<file path="src/rtl/alu_pkg.sv">
// Shared ALU opcode encoding, MIPS opcode/funct constants and the decoded-bundle
// payload passed from decode to execute.
package alu_pkg;

  localparam int unsigned XLEN   = 32;
  localparam int unsigned REG_W  = 5;
  localparam int unsigned OP_W   = 6;
  localparam int unsigned ALU_W  = 5;
  localparam int unsigned IMM_W  = 16;

  typedef enum logic [ALU_W-1:0] {
    ALU_SLL     = 5'b00000,
    ALU_SRL     = 5'b00001,
    ALU_SRA     = 5'b00010,
    ALU_SLLV    = 5'b00011,
    ALU_SRLV    = 5'b00100,
    ALU_SRAV    = 5'b00101,
    ALU_ADD     = 5'b00110,
    ALU_ADDU    = 5'b00111,
    ALU_SUB     = 5'b01000,
    ALU_SUBU    = 5'b01001,
    ALU_AND     = 5'b01010,
    ALU_OR      = 5'b01011,
    ALU_XOR     = 5'b01100,
    ALU_NOR     = 5'b01101,
    ALU_SLT     = 5'b01110,
    ALU_SLTU    = 5'b01111,
    ALU_LUI     = 5'b10000,
    ALU_ILLEGAL = 5'b11111
  } alu_op_e;

  localparam logic [OP_W-1:0] OP_RTYPE = 6'h00;
  localparam logic [OP_W-1:0] OP_ADDI  = 6'h08;
  localparam logic [OP_W-1:0] OP_ADDIU = 6'h09;
  localparam logic [OP_W-1:0] OP_SLTI  = 6'h0a;
  localparam logic [OP_W-1:0] OP_SLTIU = 6'h0b;
  localparam logic [OP_W-1:0] OP_ANDI  = 6'h0c;
  localparam logic [OP_W-1:0] OP_ORI   = 6'h0d;
  localparam logic [OP_W-1:0] OP_XORI  = 6'h0e;
  localparam logic [OP_W-1:0] OP_LUI   = 6'h0f;
  localparam logic [OP_W-1:0] OP_LW    = 6'h23;
  localparam logic [OP_W-1:0] OP_SW    = 6'h2b;

  localparam logic [OP_W-1:0] FN_SLL  = 6'h00;
  localparam logic [OP_W-1:0] FN_SRL  = 6'h02;
  localparam logic [OP_W-1:0] FN_SRA  = 6'h03;
  localparam logic [OP_W-1:0] FN_SLLV = 6'h04;
  localparam logic [OP_W-1:0] FN_SRLV = 6'h06;
  localparam logic [OP_W-1:0] FN_SRAV = 6'h07;
  localparam logic [OP_W-1:0] FN_ADD  = 6'h20;
  localparam logic [OP_W-1:0] FN_ADDU = 6'h21;
  localparam logic [OP_W-1:0] FN_SUB  = 6'h22;
  localparam logic [OP_W-1:0] FN_SUBU = 6'h23;
  localparam logic [OP_W-1:0] FN_AND  = 6'h24;
  localparam logic [OP_W-1:0] FN_OR   = 6'h25;
  localparam logic [OP_W-1:0] FN_XOR  = 6'h26;
  localparam logic [OP_W-1:0] FN_NOR  = 6'h27;
  localparam logic [OP_W-1:0] FN_SLT  = 6'h2a;
  localparam logic [OP_W-1:0] FN_SLTU = 6'h2b;

  typedef struct packed {
    alu_op_e           alu_control;
    logic [REG_W-1:0]  shamt;
    logic [REG_W-1:0]  rs_addr;
    logic [REG_W-1:0]  rt_addr;
    logic [REG_W-1:0]  dest_addr;
    logic [XLEN-1:0]   imm32;
    logic              use_imm;
    logic              reg_write;
    logic              is_load;
    logic              is_store;
    logic              illegal;
  } dec_bundle_t;

  function automatic logic [XLEN-1:0] sext16(input logic [IMM_W-1:0] v);
    return {{(XLEN-IMM_W){v[IMM_W-1]}}, v};
  endfunction

  function automatic logic [XLEN-1:0] zext16(input logic [IMM_W-1:0] v);
    return {{(XLEN-IMM_W){1'b0}}, v};
  endfunction

endpackage

</file>
<file path="src/rtl/alu_ctrl_decode_comb.sv">
// Pure combinational MIPS instruction decode into the ALU control bundle.
module alu_ctrl_decode_comb
  import alu_pkg::*;
(
  input  logic [XLEN-1:0] instr,
  output dec_bundle_t     bundle_c
);

  logic [OP_W-1:0]  opcode;
  logic [OP_W-1:0]  funct;
  logic [IMM_W-1:0] imm16;
  logic             legal;

  assign opcode = instr[31:26];
  assign funct  = instr[5:0];
  assign imm16  = instr[15:0];

  always_comb begin
    legal            = 1'b1;
    bundle_c         = '0;
    bundle_c.rs_addr = instr[25:21];
    bundle_c.rt_addr = instr[20:16];

    if (opcode == OP_RTYPE) begin
      bundle_c.dest_addr = instr[15:11];
      bundle_c.shamt     = instr[10:6];
      case (funct)
        FN_SLL:  bundle_c.alu_control = ALU_SLL;
        FN_SRL:  bundle_c.alu_control = ALU_SRL;
        FN_SRA:  bundle_c.alu_control = ALU_SRA;
        FN_SLLV: bundle_c.alu_control = ALU_SLLV;
        FN_SRLV: bundle_c.alu_control = ALU_SRLV;
        FN_SRAV: bundle_c.alu_control = ALU_SRAV;
        FN_ADD:  bundle_c.alu_control = ALU_ADD;
        FN_ADDU: bundle_c.alu_control = ALU_ADDU;
        FN_SUB:  bundle_c.alu_control = ALU_SUB;
        FN_SUBU: bundle_c.alu_control = ALU_SUBU;
        FN_AND:  bundle_c.alu_control = ALU_AND;
        FN_OR:   bundle_c.alu_control = ALU_OR;
        FN_XOR:  bundle_c.alu_control = ALU_XOR;
        FN_NOR:  bundle_c.alu_control = ALU_NOR;
        FN_SLT:  bundle_c.alu_control = ALU_SLT;
        FN_SLTU: bundle_c.alu_control = ALU_SLTU;
        default: legal = 1'b0;
      endcase
    end else begin
      bundle_c.use_imm   = 1'b1;
      bundle_c.dest_addr = instr[20:16];
      bundle_c.imm32     = sext16(imm16);
      case (opcode)
        OP_ADDI:  bundle_c.alu_control = ALU_ADD;
        OP_ADDIU: bundle_c.alu_control = ALU_ADDU;
        OP_SLTI:  bundle_c.alu_control = ALU_SLT;
        OP_SLTIU: bundle_c.alu_control = ALU_SLTU;
        OP_ANDI: begin
          bundle_c.alu_control = ALU_AND;
          bundle_c.imm32       = zext16(imm16);
        end
        OP_ORI: begin
          bundle_c.alu_control = ALU_OR;
          bundle_c.imm32       = zext16(imm16);
        end
        OP_XORI: begin
          bundle_c.alu_control = ALU_XOR;
          bundle_c.imm32       = zext16(imm16);
        end
        // the ALU does the <<16 itself, so the raw immediate is passed through
        OP_LUI: begin
          bundle_c.alu_control = ALU_LUI;
          bundle_c.imm32       = zext16(imm16);
        end
        OP_LW: begin
          bundle_c.alu_control = ALU_ADDU;
          bundle_c.is_load     = 1'b1;
        end
        OP_SW: begin
          bundle_c.alu_control = ALU_ADDU;
          bundle_c.is_store    = 1'b1;
        end
        default: legal = 1'b0;
      endcase
    end

    // undecoded encodings still travel down the pipe, but with no side effects
    if (!legal) begin
      bundle_c             = '0;
      bundle_c.rs_addr     = instr[25:21];
      bundle_c.rt_addr     = instr[20:16];
      bundle_c.alu_control = ALU_ILLEGAL;
      bundle_c.illegal     = 1'b1;
    end

    bundle_c.reg_write = legal && !bundle_c.is_store && (bundle_c.dest_addr != '0);
  end

endmodule

</file>
<file path="src/rtl/alu_ctrl_decode.sv">
// Registered decode stage: decodes on accept into a 2-entry skid FIFO whose head
// register drives the output bundle directly.
module alu_ctrl_decode
  import alu_pkg::*;
#(
  parameter int unsigned DEPTH = 2
) (
  input  logic             clk,
  input  logic             rst,
  input  logic             flush,
  input  logic             in_valid,
  output logic             in_ready,
  input  logic [XLEN-1:0]  instr,
  output logic             out_valid,
  input  logic             out_ready,
  output logic [ALU_W-1:0] alu_control,
  output logic [REG_W-1:0] shamt,
  output logic [REG_W-1:0] rs_addr,
  output logic [REG_W-1:0] rt_addr,
  output logic [REG_W-1:0] dest_addr,
  output logic [XLEN-1:0]  imm32,
  output logic             use_imm,
  output logic             reg_write,
  output logic             is_load,
  output logic             is_store,
  output logic             illegal
);

  localparam int unsigned CNT_W = 2;

  if (DEPTH != 2) begin : g_bad_depth
    $fatal(1, "alu_ctrl_decode: only DEPTH=2 is supported");
  end

  dec_bundle_t       dec_c;
  dec_bundle_t       head_q, head_d;
  dec_bundle_t       tail_q, tail_d;
  logic [CNT_W-1:0]  count_q, count_d;
  logic              out_valid_q, out_valid_d;
  logic              in_ready_q, in_ready_d;
  logic              push_c, pop_c;

  alu_ctrl_decode_comb u_comb (
    .instr    (instr),
    .bundle_c (dec_c)
  );

  assign push_c = in_valid && in_ready_q;
  assign pop_c  = out_valid_q && out_ready;

  // State register
  always_ff @(posedge clk) begin
    if (rst) begin
      head_q      <= '0;
      tail_q      <= '0;
      count_q     <= '0;
      out_valid_q <= 1'b0;
      in_ready_q  <= 1'b1;
    end else begin
      head_q      <= head_d;
      tail_q      <= tail_d;
      count_q     <= count_d;
      out_valid_q <= out_valid_d;
      in_ready_q  <= in_ready_d;
    end
  end

  // Next-state: head is the oldest entry, tail only used when two are held
  always_comb begin
    head_d  = head_q;
    tail_d  = tail_q;
    count_d = count_q;

    if (flush) begin
      count_d = '0;
    end else begin
      case (count_q)
        CNT_W'(0): begin
          if (push_c) begin
            head_d  = dec_c;
            count_d = CNT_W'(1);
          end
        end
        CNT_W'(1): begin
          if (push_c && pop_c) begin
            head_d = dec_c;
          end else if (push_c) begin
            tail_d  = dec_c;
            count_d = CNT_W'(2);
          end else if (pop_c) begin
            count_d = CNT_W'(0);
          end
        end
        CNT_W'(2): begin
          if (pop_c) begin
            head_d  = tail_q;
            count_d = CNT_W'(1);
          end
        end
        default: count_d = '0;
      endcase
    end

    out_valid_d = (count_d != '0);
    in_ready_d  = (count_d < CNT_W'(DEPTH));
  end

  // Outputs come straight from registers
  always_comb begin
    in_ready    = in_ready_q;
    out_valid   = out_valid_q;
    alu_control = head_q.alu_control;
    shamt       = head_q.shamt;
    rs_addr     = head_q.rs_addr;
    rt_addr     = head_q.rt_addr;
    dest_addr   = head_q.dest_addr;
    imm32       = head_q.imm32;
    use_imm     = head_q.use_imm;
    reg_write   = head_q.reg_write;
    is_load     = head_q.is_load;
    is_store    = head_q.is_store;
    illegal     = head_q.illegal;
  end

endmodule

</file>
<file path="config.mk">
export PLATFORM = ihp-sg13g2
export DESIGN_NAME = alu_ctrl_decode
export DESIGN_NICKNAME = d
export VERILOG_FILES = /design/src/rtl/alu_pkg.sv /design/src/rtl/alu_ctrl_decode_comb.sv /design/src/rtl/alu_ctrl_decode.sv
export SDC_FILE = /design/constraint.sdc
export NUM_CORES = 1
export LEC_CHECK = 0
export BUFFER_PORTS_ARGS = -buffer_cell sg13g2_buf_2
export CORE_MARGIN = 22
export CORE_UTILIZATION = 45
export CTS_BUF_LIST = sg13g2_buf_8 sg13g2_buf_16
export CTS_CLUSTER_DIAMETER = 50
export DETAILED_ROUTE_END_ITERATION = 6
export SLEW_MARGIN = 25
export SYNTH_ARGS = -nofsm -noshare
export SYNTH_HDL_FRONTEND = slang
export SYNTH_HIERARCHICAL = 1
export SYNTH_SLANG_ARGS = --single-unit
export TNS_END_PERCENT = 20
</file>
<file path="constraint.sdc">
create_clock -name clk -period 2.2 [get_ports clk]
set_clock_uncertainty 0.15 [all_clocks]
set_input_delay 0.66 -clock clk [delete_from_list [all_inputs] [get_ports clk]]
set_output_delay 0.66 -clock clk [all_outputs]
set_load 0.02 [all_outputs]
</file>
=== After elaboration in Yosys (flattened, before gate mapping) ===
Index checks and enable logic that the tools add are counted.

* Reductions and logical operators: 18
* Equality and inequality tests: 30
* Bitwise gates (word level): 2
* Muxes and demuxes: 25
* Order comparisons: 1

{| class="wikitable"
|+ Operators with widths
! kind !! count
|-
| 62-bit 2-to-1 mux || 4
|-
| 62-bit case mux with 3 select lines || 1
|-
| 6-bit == test (second input constant) || 12
|-
| 4-bit case mux with 15 select lines || 1
|-
| 6-bit by 4-bit == test with 1-bit output (second input constant) || 8
|-
| 5-bit case mux with 8 select lines || 1
|-
| 33-bit 2-to-1 mux || 1
|-
| 32-bit 2-to-1 mux || 1
|-
| 6-bit by 3-bit == test with 1-bit output (second input constant) || 3
|-
| 16-bit OR reduction || 1
|-
| 5-bit 2-to-1 mux || 3
|-
| 2-bit 2-to-1 mux || 7
|-
| 6-bit by 2-bit == test with 1-bit output (second input constant) || 2
|-
| 6-bit logical NOT || 2
|-
| 10-bit OR reduction || 1
|-
| 2-bit inequality test (second input constant) || 3
|-
| 2-bit case mux with 3 select lines || 1
|-
| 1-bit logical AND || 5
|-
| 1-bit 2-to-1 mux || 5
|-
| 5-bit AND reduction || 1
|-
| 5-bit nonzero test || 1
|-
| 4-bit AND reduction || 1
|-
| 4-bit OR reduction || 1
|-
| 3-bit nonzero test || 1
|-
| other kinds (8) || 9
|}

* Output and inout bits: 64
* Flip-flop bits (word level): 128

=== Longest topological paths before layout ===
Gate-level depths: netlist of run 1.

* Depth after elaboration: 10
* Depth in mapped cells: 10
* Gate-level depth less buffers: 8

=== Modules after synthesis ===
The synthesis of run 1 kept the hierarchy.

{| class="wikitable"
|+ Modules (own cells, without submodules)
! module !! cells each !! instances !! area each (um^2)
|-
| alu_ctrl_decode || 645 || 1 || 11468.8
|-
| alu_ctrl_decode_comb || 149 || 1 || 1438.5
|}

=== Least setup slack after synthesis of run 1 ===
Ideal clock, no wire load.

* Kind: input to register
* Start: in instr[27]
* End: reg head_q, in the netlist imm32[17]
* Cell stages on the path: 10
* Setup slack: 0.103 ns
* Arrival time: 1.809 ns
* Cells stage by stage: buf_8 and2_1 a22oi_1 nor2_1 and2_1 and2_1 buf_1 mux2_1 nor2_1 a221oi_1

{| class="wikitable"
|+ RTL lines
! element !! RTL line !! RTL
|-
| from (decl) || alu_ctrl_decode.sv:13 || <nowiki>input logic [XLEN-1:0] instr,</nowiki>
|-
| to (signal assigned) || alu_ctrl_decode.sv:54 || <nowiki>head_q <= '0;</nowiki>
|-
| to (signal assigned) || alu_ctrl_decode.sv:60 || <nowiki>head_q <= head_d;</nowiki>
|-
| to (decl) || alu_ctrl_decode.sv:36 || <nowiki>dec_bundle_t head_q, head_d;</nowiki>
|}

==> qor.json, run 1 <==
{
  "sta": {
    "max_slew.worst_pin.slew_ns": 0.249,
    "totalNegativeSetupSlack_ns": 0,
    "layout_min_cycle_time_ns": 1.84,
    "min_period_over_period_pct": 83.8,
    "slew_viol_final": 0,
    "finalHoldViolCount": 0,
    "grt_setup_unrepaired": "no",
    "setup_violations": 0,
    "fanout_violations": 1,
    "clock.fmax_mhz": 542,
    "max-slew-margin-rel_pct": 90.1
  },
  "placement": {
    "gp_routability_congestion": 0.501,
    "place.detailed.hpwl_mm": 20.6,
    "portBuffers": 100,
    "post_dp_cell_area_um2": 14700
  },
  "floorplan": {
    "floorplan.io_pins": 101,
    "dieHeight_um": 213,
    "floorplan.die_area_um2": 45500,
    "die-width_um": 213,
    "placeable_core_region_um2": 28100,
    "well_tap_count": 0,
    "initial_core_utilization_pct": 45.9,
    "fp-row-count": 44
  },
  "drt": {
    "routed_len_inst_um": 24.2,
    "detailedRoute.firstIterationViolations": 302,
    "postRouteAntennaNets": 0,
    "drc": 0,
    "via_per_inst": 5.52,
    "totalWireLength_mm": 26.4,
    "via_count": 6034,
    "drt_pre_antenna_iters": 4
  },
  "pwr": {
    "total_power_mw": 6.78,
    "power-per-cell-area_nw_per_um2": 419,
    "power_leakage_nw": 832,
    "vdd_drop_max_v": 0.00878
  },
  "worst_setup_path": {
    "worst_path_max_delay_cell": "sg13g2_nor4_2",
    "worstSetupPathType": "input port to flip-flop",
    "crit_path_cell_trace": "buf_2, nor4_2, nand2_2, nor4_2, buf_8, buf_2, a22oi_1, inv_1, mux2_1, nor2_1, a221oi_1",
    "critPathTopFamily": "simple AND/OR/NAND/NOR gates",
    "worst-path-buf-inv": 4,
    "worst-endpoint-arrival_ns": 1.92,
    "worst_setup_path_start_kind": "input port",
    "cp.required_ns": 2.28,
    "critical_path.endpoint_type": "flip-flop",
    "cpPeakStageDelay_ns": 0.26,
    "critical_path_peak_fanout": 7
  },
  "clock_network": {
    "numCtsBuffers": 49,
    "post_cts_resized": 0,
    "worst_skew_pair.late_latency_ns": 0.37,
    "postCtsSetupBuffers": 0,
    "cts.root.buffer_cell": "sg13g2_buf_8",
    "maximum_buffer_depth_of_the_clock_tree": 3,
    "cts-htree-levels": 5,
    "clock_transition_at_path_regs_ns": 0.02,
    "post_cts_hold_buffer_count": 0,
    "tritoncts_num_sinks": 128,
    "cts_tree": "done"
  },
  "synthesis": {
    "ys_seq_elements": 128,
    "seq_area_frac_synth_pct": 48.6,
    "synth_cells": 794,
    "post_synthesis_cell_area_um2": 12900,
    "post_synth.cell_area_avg_um2": 16.3,
    "synthesis.yosys.warnings": 4,
    "synth_cell_types": 32
  },
  "grt": {
    "grt_start_max_net_pins": 17,
    "track_usage_pct": 7.85,
    "first_global_vias": 6395,
    "antenna_found_initial": 0,
    "gr-total-overflow": 0,
    "grt_pass1_wl_mm": 41.0
  },
  "status": {
    "outcome": "finished with violations",
    "failed_checks": "max-fanout violations"
  },
  "cells_and_area": {
    "layout.cells.most_common": "sg13g2_nand2_1",
    "diodes": 0,
    "fraction_of_layout_instances_using_a_drive_strength_above_1_pct": 16.5,
    "finalCoreUtilization_pct": 57.5,
    "finalNetCount": 1133,
    "final_design_area_no_fill_um2": 16200,
    "highest_count_cells_in_the_layout_ignoring_fill_and_taps": "sg13g2_nand2_1 (130), sg13g2_dfrbpq_1 (128), sg13g2_tiehi (128), sg13g2_buf_2 (117), sg13g2_buf_1 (89)",
    "area_delta_synth_final_pct": 25.2
  },
  "hold_path": {
    "hold_path.class": "flip-flop to flip-flop"
  },
  "run": {
    "maxCapViolations": 0
  }
}
[cell type report]
type	instances	area (µm²)
tie cells	128	929
multi-input cells	497	5170
clock buffers	49	1500
inverters	77	419
fillers	1578	11900
flip-flops and latches	128	6270
repair buffers	215	1870
[routing by layer]
layer / GRT usage, % / vias up / wire [µm]
Metal1: - / 3246 / -
Metal2: 19.3 / 2707 / 14100
Metal3: 12.9 / 79 / 12000
Metal4: 0 / 2 / 258
Metal5: 0 / - / 3
[through the flow]
stage	hold WS [ns]	setup slack [ns]	instances
2_1_floorplan	0.127	0.103	921
6_report	0.143	0.356	1094
3_3_place_gp	0.134	0.00243	1045
3_5_place_dp	0.136	-0.0164	1045
4_1_cts	0.145	0.373	1094
5_1_grt	0.154	0.267	1094
[registers in the layout, summed over array words and instances, names as in the netlist, 2 cells and up]
register and cells:
alu_control 5, imm32 32, tail_q 62, rs_addr 5, count_q 2, rt_addr 5
dest_addr 5, shamt 5
[worst reg2reg max path, stage by stage, from the launching register on]
cell and delay [ns]:
sg13g2_dfrbpq_1 0.21, sg13g2_nand3b_1 0.21, sg13g2_a21o_1 0.18, sg13g2_a21o_1 0.24
sg13g2_buf_4 0.16, sg13g2_buf_1 0.13, sg13g2_a221oi_1 0.17
[cells in the mapped netlist]
cell type / number / area, µm²
sg13g2_buf_16: 1 / 45.4
sg13g2_or4_2: 1 / 16.3
sg13g2_buf_4: 5 / 72.6
sg13g2_or2_1: 1 / 9.07
sg13g2_nand2_2: 1 / 10.9
sg13g2_nor4_2: 2 / 43.5
sg13g2_nor4_1: 4 / 43.5
sg13g2_nand3_1: 5 / 45.4
sg13g2_buf_8: 16 / 377
sg13g2_and2_1: 24 / 218
sg13g2_xor2_1: 1 / 14.5
sg13g2_nor3_1: 10 / 90.7
sg13g2_tiehi: 1 / 7.26
sg13g2_nand4_1: 2 / 21.8
sg13g2_nand3b_1: 1 / 12.7
sg13g2_mux2_1: 63 / 1140
sg13g2_nor2b_1: 5 / 45.4
sg13g2_buf_2: 23 / 209
sg13g2_a221oi_1: 65 / 943
sg13g2_dfrbpq_1: 128 / 6270
sg13g2_o21ai_1: 12 / 109
sg13g2_mux2_2: 1 / 20.0
sg13g2_a21o_1: 5 / 63.5
sg13g2_or4_1: 1 / 14.5
sg13g2_a21oi_1: 68 / 617
sg13g2_nand2_1: 130 / 943
sg13g2_inv_1: 77 / 419
sg13g2_nor2_1: 74 / 537
sg13g2_a22oi_1: 10 / 108
sg13g2_buf_1: 46 / 334
sg13g2_nand2b_1: 10 / 90.7
sg13g2_or2_2: 1 / 10.9
[worst paths after layout]
kind / start / to / slack [ns] / cells after the start
worst max-delay path: instr[28] / dest_addr[4] / 0.36 / 11
worst min-delay path: tail_q[5] / tail_q[5] / 0.14 / 2
worst max register to register: count_q[1] / dest_addr[2] / 0.63 / 6
worst min register to register: tail_q[5] / tail_q[5] / 0.14 / 2
[report_power, final]
part	switching (mW)	internal [mW]
Sequential	0.0288	3.26
Combinational	0.286	0.178
Clock	0.868	2.15
[logic make-up (layout without fill, tap and decap cells)]
logic type             after synthesis  after routing  share of synthesized area [%]
AND/OR/NAND/NOR                    272            272                           16.7
buffers and inverters              168            341                           11.3
AO/OA/AOI/OAI                      160            160                           14.3
flip-flops                         128            128                           48.6
multiplexers                        64             64                           9.01
other                                1            128                         0.0562
XOR/XNOR                             1              1                          0.112
(Power assumes the default switching activity.)
==> run 2: changes to the inputs <==
Settings changed: ABC_AREA set to 1.
Clock period 2.2 ns to 1.87 ns, I/O delays scaled along.
==> run 2 against run 1 <==
Worst hold slack improved by 0.0096 ns. Highest routed layer is now Metal4. Synthesized area grew 17%. Non-clock buffer count up 49. The run still ends with max-fanout violations unresolved.
==> qor.json, run 2 <==
{
  "status": {
    "outcome": "finished with violations",
    "failed_checks": "max-fanout violations"
  },
  "cells_and_area": {
    "area_delta_synth_final_pct": 22.1,
    "fraction_of_layout_instances_using_a_drive_strength_above_1": {"value": 24.4, "unit": "%", "change": "+7.9 points"},
    "diodes": {"value": 0, "change": "unchanged"},
    "layout.cells.most_common": "sg13g2_nand2_1",
    "finalNonFillerCells": {"value": 1410, "change": "+29%"},
    "finalNetCount": {"value": 1449, "change": "+28%"},
    "highest_count_cells_in_the_layout_ignoring_fill_and_taps": "sg13g2_nand2_1 (285), sg13g2_dfrbpq_1 (128), sg13g2_tiehi (128), sg13g2_nor2_2 (122)",
    "largest_register_ff_count": {"value": 62, "change": "unchanged"},
    "largest_register_by_flop_count": "tail_q",
    "fillers": {"value": 1951, "change": "+24%"}
  },
  "worst_setup_path": {
    "worstSetupPathType": "input port to flip-flop",
    "critical_path_peak_fanout": {"value": 8, "change": "+1"},
    "cp.required": {"value": 1.97, "unit": "ns", "change": "-0.31 ns"},
    "worst-endpoint-arrival": {"value": 1.88, "unit": "ns", "change": "-0.04 ns"},
    "worst_setup_path_start_kind": "input port",
    "critical_path.endpoint_type": "flip-flop"
  },
  "sta": {
    "min_period_over_period_pct": 95.3,
    "hold-worst-slack": {"value": 0.153, "unit": "ns", "change": "+0.00961 ns"},
    "setup_violations": {"value": 0, "change": "unchanged"},
    "layout_min_cycle_time_ns": 1.78,
    "max_slew.worst_pin.slew": {"value": 0.238, "unit": "ns", "change": "-0.0106 ns"},
    "max-slew-margin-rel": {"value": 90.5, "unit": "%", "change": "+0.42 points"},
    "clock.fmax_mhz": 561,
    "fanout_violations": {"value": 1, "change": "unchanged"},
    "totalNegativeSetupSlack": {"value": 0, "unit": "ns", "change": "unchanged"},
    "slew_viol_final": {"value": 0, "change": "unchanged"},
    "finalHoldViolCount": {"value": 0, "change": "unchanged"}
  },
  "clock_network": {
    "clock_transition_at_path_regs": {"value": 0.02, "unit": "ns", "change": "about the same"},
    "cts_tree": "done",
    "tritoncts_num_sinks": {"value": 128, "change": "unchanged"},
    "cts.root.buffer_cell": "sg13g2_buf_8",
    "post_cts_hold_buffer_count": {"value": 0, "change": "unchanged"},
    "postCtsSetupBuffers": {"value": 0, "change": "unchanged"},
    "worst_skew_pair.late_latency": {"value": 0.37, "unit": "ns", "change": "about the same"},
    "cts-htree-levels": {"value": 5, "change": "unchanged"},
    "numCtsBuffers": {"value": 49, "change": "unchanged"},
    "post_cts_resized": {"value": 0, "change": "unchanged"},
    "maximum_buffer_depth_of_the_clock_tree": {"value": 3, "change": "unchanged"}
  },
  "floorplan": {
    "dieHeight": {"value": 228, "unit": "µm", "change": "+6.6%"},
    "die-width": {"value": 228, "unit": "µm", "change": "+6.6%"},
    "placeable_core_region": {"value": 33300, "unit": "µm²", "change": "+18%"},
    "well_tap_count": {"value": 0, "change": "unchanged"},
    "fp-row-count": {"value": 48, "change": "+9.1%"},
    "floorplan.die_area": {"value": 51800, "unit": "µm²", "change": "+14%"},
    "initial_core_utilization": {"value": 45.6, "unit": "%", "change": "-0.37 points"},
    "floorplan.io_pins": {"value": 101, "change": "unchanged"}
  },
  "grt": {
    "gr-total-overflow": {"value": 0, "change": "unchanged"},
    "track_usage": {"value": 7.82, "unit": "%", "change": "-0.028 points"},
    "grt_start_max_net_pins": {"value": 17, "change": "unchanged"},
    "antenna_found_initial": {"value": 0, "change": "unchanged"},
    "first_global_vias": {"value": 7318, "change": "+14%"},
    "grt_pass1_wl": {"value": 46.9, "unit": "mm", "change": "+14%"}
  },
  "placement": {
    "gp_routability_congestion": {"value": 0.518, "change": "+3.3%"},
    "place.detailed.hpwl": {"value": 23.4, "unit": "mm", "change": "+13%"},
    "placed_cells": {"value": 1360, "change": "+30%"},
    "portBuffers": {"value": 100, "change": "unchanged"}
  },
  "synthesis": {
    "synth_cell_types": {"value": 29, "change": "-9.4%"},
    "synth.top_cells.by_area": "sg13g2_dfrbpq_1 (41%), sg13g2_nand2_1 (14%), sg13g2_nor2_2 (8.8%), sg13g2_nor2b_1 (7.2%), sg13g2_nand3b_1 (5.2%)",
    "ys_seq_elements": {"value": 128, "change": "unchanged"},
    "synth_compound_area_share": {"value": 4.92, "unit": "%", "change": "-9.3 points"},
    "muxShareOfSynthArea": {"value": 0, "unit": "%", "change": "-9.0 points"},
    "yosys.area.top_type": "sg13g2_dfrbpq_1",
    "post_synthesis_cell_area": {"value": 15200, "unit": "µm²", "change": "+17%"},
    "synth_simple_gate_area_share": {"value": 39.6, "unit": "%", "change": "+23 points"},
    "synth.most_common_cell": "sg13g2_nand2_1",
    "synth_top_cells_by_count": "sg13g2_nand2_1 (285), sg13g2_dfrbpq_1 (128), sg13g2_nor2_2 (122), sg13g2_nor2b_1 (121), sg13g2_inv_1 (92)",
    "synth_comb_area_leader": "simple AND/OR/NAND/NOR gates",
    "synthesis.yosys.warnings": {"value": 4, "change": "unchanged"},
    "yosys.area.top_type_share": {"value": 41.4, "unit": "%", "change": "-7.2 points"},
    "seq_area_frac_synth": {"value": 41.4, "unit": "%", "change": "-7.2 points"},
    "synth_cells": {"value": 1062, "change": "+34%"},
    "synthFlopType": "sg13g2_dfrbpq_1",
    "post_synth.cell_area_avg": {"value": 14.3, "unit": "µm²", "change": "-12%"},
    "synthXorXnorAreaFrac": {"value": 0.0958, "unit": "%", "change": "-0.017 points"}
  },
  "drt": {
    "drt_pre_antenna_iters": {"value": 5, "change": "+1"},
    "metal3_routed_wl": {"value": 12.9, "unit": "mm", "change": "+7.4%"},
    "routed_len_inst": {"value": 20.9, "unit": "µm", "change": "-14%"},
    "wl_metal4": {"value": 591, "unit": "µm", "change": "+130%"},
    "drc": {"value": 0, "change": "unchanged"},
    "postRouteAntennaNets": {"value": 0, "change": "unchanged"},
    "totalWireLength": {"value": 29.4, "unit": "mm", "change": "+11%"},
    "via_count": {"value": 6986, "change": "+16%"},
    "metal2Wirelength": {"value": 15.9, "unit": "mm", "change": "+12%"},
    "via_per_inst": {"value": 4.95, "change": "-10%"},
    "detailedRoute.firstIterationViolations": {"value": 316, "change": "+4.6%"}
  },
  "pwr": {
    "power-per-cell-area": {"value": 447, "unit": "nW/µm²", "change": "+6.5%"},
    "power_leakage": {"value": 1020, "unit": "nW", "change": "+23%"},
    "vdd_drop_max": {"value": 0.00666, "unit": "V", "change": "-24%"},
    "total_power": {"value": 8.27, "unit": "mW", "change": "+22%"}
  },
  "hold_path": {
    "hold_path.class": "flip-flop to flip-flop"
  },
  "run": {
    "maxCapViolations": {"value": 0, "change": "unchanged"}
  }
}
-- run 2: changes by cell type in the layout (fill, tap and decap cells not counted), moves of 21 or more --
cell,before,now
sg13g2_nor2b_1,5,121
sg13g2_a221oi_1,65,1
sg13g2_nor2_2,0,122
sg13g2_nor2_1,74,29
sg13g2_and2_1,24,3
sg13g2_nand3b_1,1,62
sg13g2_buf_1,89,117
sg13g2_nand2_1,130,285
sg13g2_mux2_1,63,0
-- run 2: per-layer routing --
metal	global-route usage [%]	vias to the layer above	share of wire (%)
Metal5	0	-	0
Metal3	12.5	106	44
Metal1	-	3902	-
Metal2	19.5	2978	54
Metal4	0.0685	0	2.0
-- run 2: cells by family (layout without fill, tap and decap cells) --
group / count (synthesis) / after routing
buf+inv: 188 / 409
other cells: 1 / 128
simple gates: 663 / 663
flops: 128 / 128
xor+xnor: 1 / 1
compound gates: 81 / 81
-- run 2: cell type report --
cell class / instances / area [µm²] / share of cell area, %
Sequential cell: 128 / 6270 / 33.9
Clock buffer: 49 / 1500 / 8.13
Inverter: 96 / 544 / 2.94
Tie cell: 128 / 929 / 5.02
Timing Repair Buffer: 264 / 2490 / 13.4
Multi-Input combinational cell: 745 / 6770 / 36.6
-- run 2: path summary, 6_finish.rpt --
check | startpoint | endpoint | slack [ns] | depth (start not counted)
max | instr[29] | imm32[13] | 0.09 | 13
min | tail_q[7] | tail_q[7] | 0.15 | 2
max reg2reg | count_q[1] | rt_addr[4] | 0.46 | 8
min reg2reg | tail_q[7] | tail_q[7] | 0.15 | 2
-- run 2: per-stage QoR --
step | instance area, µm² | setup WS (ns) | util (%)
after floorplan | 16100 | 0.0531 | -
after global placement | 17000 | -0.219 | 51.1
after detailed placement | 17000 | -0.248 | 51.1
after CTS | 18500 | 0.150 | 55.6
after global routing | 18500 | -0.0171 | 55.6
final | 18500 | 0.0872 | 55.6
-- run 2: power by group --
group / internal (mW) / switching (mW)
logic: 0.337 / 0.440
clock network: 2.53 / 1.04
registers: 3.88 / 0.0436
total: 6.75 / 1.52
-- run 2: worst max-delay path, cell delays in order --
cell and delay [ns]:
sg13g2_buf_2 0.07, sg13g2_inv_1 0.04, sg13g2_nor2_1 0.13, sg13g2_nand3_1 0.19, sg13g2_o21ai_1 0.11, sg13g2_nor3_2 0.06, sg13g2_buf_1 0.08, sg13g2_buf_1 0.13
sg13g2_buf_1 0.16, sg13g2_nor2_1 0.12, sg13g2_a21oi_1 0.09, sg13g2_nand2_1 0.05, sg13g2_nor2b_1 0.09
==> run 3: changes to the inputs <==
Settings changed: CORE_UTILIZATION 45 to 30.
==> run 3 against run 2 <==
Critical endpoint is now imm32[7]. First-iteration DRC count increased by 19%. Sequential share of layout area increased by 0.063 points. Worst hold slack improved by 0.0018 ns. Final cell count increased by 0.14%. The run still ends with max-fanout violations unresolved. Setup slack improved by 0.071 ns. Flip-flop and latch count unchanged. Critical path depth increased by 3. Non-clock buffer count increased by 2. Combinational power about the same. Highest routed layer unchanged. Sequential power about the same. Fmax increased by 4.1%. Power increased by 0.27%.
==> qor.json, run 3 (synthesized netlist as in run 2, its figures left out) <==
{
  "floorplan": {
    "well_tap_count": {"value": 0, "change": "unchanged"},
    "floorplan.io_pins": {"value": 101, "change": "unchanged"},
    "initial_core_utilization": {"value": 30.3, "unit": "%", "change": "-15 points"},
    "placeable_core_region": {"value": 50100, "unit": "µm²", "change": "+51%"},
    "fp-row-count": {"value": 59, "change": "+23%"},
    "dieHeight": {"value": 269, "unit": "µm", "change": "+18%"},
    "floorplan.die_area": {"value": 72200, "unit": "µm²", "change": "+40%"},
    "die-width": {"value": 269, "unit": "µm", "change": "+18%"}
  },
  "cells_and_area": {
    "largest_register_by_flop_count": "tail_q",
    "largest_register_ff_count": {"value": 62, "change": "unchanged"},
    "highest_count_cells_in_the_layout_ignoring_fill_and_taps": "sg13g2_nand2_1 (285), sg13g2_dfrbpq_1 (128), sg13g2_tiehi (128), sg13g2_buf_2 (126), sg13g2_nor2_2 (122)",
    "area_delta_synth_final_pct": 21.8,
    "diodes": {"value": 0, "change": "unchanged"},
    "layout.cells.most_common": "sg13g2_nand2_1",
    "fillers": {"value": 3308, "change": "+70%"},
    "finalNonFillerCells": {"value": 1412, "change": "+0.14%"},
    "finalNetCount": {"value": 1451, "change": "+0.14%"},
    "fraction_of_layout_instances_using_a_drive_strength_above_1": {"value": 24.6, "unit": "%", "change": "+0.25 points"}
  },
  "drt": {
    "detailedRoute.firstIterationViolations": {"value": 376, "change": "+19%"},
    "drc": {"value": 0, "change": "unchanged"},
    "totalWireLength": {"value": 31.0, "unit": "mm", "change": "+5.6%"},
    "routed_len_inst": {"value": 22.0, "unit": "µm", "change": "+5.4%"},
    "postRouteAntennaNets": {"value": 0, "change": "unchanged"},
    "drt_pre_antenna_iters": {"value": 5, "change": "unchanged"},
    "via_count": {"value": 7144, "change": "+2.3%"},
    "via_per_inst": {"value": 5.06, "change": "+2.1%"}
  },
  "sta": {
    "clock.fmax": {"value": 584, "unit": "MHz", "change": "+4.1%"},
    "totalNegativeSetupSlack": {"value": 0, "unit": "ns", "change": "unchanged"},
    "slew_viol_final": {"value": 0, "change": "unchanged"},
    "min_period_over_period": {"value": 91.5, "unit": "%", "change": "-3.8 points"},
    "max-slew-margin-rel": {"value": 83.2, "unit": "%", "change": "-7.3 points"},
    "layout_min_cycle_time": {"value": 1.71, "unit": "ns", "change": "-0.0709 ns"},
    "grt_setup_unrepaired": "no",
    "fanout_violations": {"value": 1, "change": "unchanged"},
    "max_slew.worst_pin.slew": {"value": 0.421, "unit": "ns", "change": "+0.183 ns"},
    "finalHoldViolCount": {"value": 0, "change": "unchanged"},
    "setup_violations": {"value": 0, "change": "unchanged"}
  },
  "clock_network": {
    "post_cts_resized": {"value": 0, "change": "unchanged"},
    "postCtsSetupBuffers": {"value": 0, "change": "unchanged"},
    "post_cts_hold_buffer_count": {"value": 0, "change": "unchanged"},
    "clock_transition_at_path_regs": {"value": 0.02, "unit": "ns", "change": "about the same"},
    "cts-htree-levels": {"value": 5, "change": "unchanged"},
    "cts.root.buffer_cell": "sg13g2_buf_8",
    "worst_skew_pair.late_latency": {"value": 0.38, "unit": "ns", "change": "about the same"},
    "cts_tree": "done",
    "tritoncts_num_sinks": {"value": 128, "change": "unchanged"},
    "maximum_buffer_depth_of_the_clock_tree": {"value": 3, "change": "unchanged"},
    "numCtsBuffers": {"value": 49, "change": "unchanged"}
  },
  "placement": {
    "place.detailed.hpwl": {"value": 24.4, "unit": "mm", "change": "+4.1%"},
    "gp_routability_congestion": {"value": 0.500, "change": "-3.4%"},
    "placed_cells": {"value": 1363, "change": "+0.22%"},
    "portBuffers": {"value": 100, "change": "unchanged"}
  },
  "pwr": {
    "vdd_drop_max": {"value": 0.0112, "unit": "V", "change": "+68%"},
    "clock_power_share": {"value": 43.4, "unit": "%", "change": "+0.2 points"},
    "internal_power": {"value": 6.74, "unit": "mW", "change": "about the same"},
    "power-per-cell-area": {"value": 449, "unit": "nW/µm²", "change": "+0.45%"},
    "p_sw_share": {"value": 18.7, "unit": "%", "change": "+0.29 points"},
    "power.share.combinational": {"value": 9.3, "unit": "%", "change": "about the same"},
    "power_leakage": {"value": 2060, "unit": "nW", "change": "+100%"},
    "power_switching": {"value": 1.55, "unit": "mW", "change": "+1.8%"},
    "sequentialPowerShare": {"value": 47.3, "unit": "%", "change": "about the same"}
  },
  "hold_path": {
    "worstHoldStart": "tail_q[46]",
    "hold_path.class": "flip-flop to flip-flop"
  },
  "grt": {
    "grt_start_max_net_pins": {"value": 17, "change": "unchanged"},
    "track_usage": {"value": 5.81, "unit": "%", "change": "-2.0 points"},
    "grt_pass1_wl": {"value": 48.7, "unit": "mm", "change": "+3.8%"},
    "gr-total-overflow": {"value": 0, "change": "unchanged"},
    "first_global_vias": {"value": 7402, "change": "+1.1%"},
    "antenna_found_initial": {"value": 0, "change": "unchanged"}
  },
  "worst_setup_path": {
    "crit_path_start": "instr[0]",
    "worstSetupPathType": "input port to flip-flop",
    "worst_setup_path_start_kind": "input port",
    "critical_path.endpoint_type": "flip-flop",
    "cp.required": {"value": 1.97, "unit": "ns", "change": "about the same"},
    "worstReg2RegStart": "count_q[1]",
    "worst-endpoint-arrival": {"value": 1.81, "unit": "ns", "change": "-0.07 ns"},
    "critical_path_peak_fanout": {"value": 8, "change": "unchanged"}
  },
  "status": {
    "failed_checks": "max-fanout violations",
    "outcome": "finished with violations"
  },
  "run": {
    "maxCapViolations": {"value": 0, "change": "unchanged"}
  }
}
## run 3: power by group through the flow
stage               registers (mW)  logic (mW)  clock network, mW
finish                        3.92       0.774               3.60
global route                  3.93       0.871               3.79
CTS                           3.92       0.786               3.65
detailed placement            3.95       0.782                  0
global placement              3.95       0.776                  0
floorplan                     3.99       0.530                  0
## run 3: worst paths after layout
kind / to / slack, ns / cells after the start
setup / recovery: imm32[7] / 0.16 / 16
setup reg to reg: rs_addr[0] / 0.38 / 7
hold / removal: tail_q[46] / 0.15 / 2
hold reg to reg: tail_q[46] / 0.15 / 2
## run 3: routing by layer
metal | track usage (%) | vias up | wire length, µm
Metal1 | - | 3912 | -
Metal2 | 14.6 | 3098 | 16500
Metal3 | 9.03 | 134 | 13500
Metal4 | 0.264 | 0 | 1080
Metal5 | 0 | - | 0
## run 3: final cells by class
| cell class | count | area [µm²] | share of cell area, % |
|---|---|---|---|
| Multi-Input combinational cell | 745 | 6780 | 36.7 |
| Sequential cell | 128 | 6270 | 34.0 |
| Timing Repair Buffer | 266 | 2440 | 13.2 |
| Clock buffer | 49 | 1500 | 8.15 |
| Tie cell | 128 | 929 | 5.03 |
| Inverter | 96 | 544 | 2.95 |
## run 3: through the flow
stage | utilization, % | setup slack, ns | hold slack (ns) | power, mW | area (µm²)
6_report | 36.9 | 0.158 | 0.155 | 8.29 | 18500
5_1_grt | 36.9 | 0.00519 | 0.164 | 8.59 | 18500
4_1_cts | 36.8 | 0.0245 | 0.156 | 8.36 | 18400
3_5_place_dp | 33.8 | -0.372 | 0.148 | 4.73 | 16900
3_3_place_gp | 33.8 | -0.362 | 0.146 | 4.72 | 16900
2_1_floorplan | - | 0.0531 | 0.134 | 4.52 | 16100
## run 3: critical path: stages
cell            delay (ns)
sg13g2_buf_2          0.07
sg13g2_inv_1          0.05
sg13g2_nor3_1         0.13
sg13g2_nand2_1        0.10
sg13g2_nand2_1        0.05
sg13g2_nor2b_1        0.04
sg13g2_nand2_1        0.04
sg13g2_nand2_1        0.07
sg13g2_nand3_1        0.07
sg13g2_buf_2          0.13
sg13g2_inv_4          0.05
sg13g2_buf_8          0.09
sg13g2_nor3_1         0.13
sg13g2_a21oi_1        0.10
sg13g2_nand2_1        0.05
sg13g2_nor2b_1        0.09
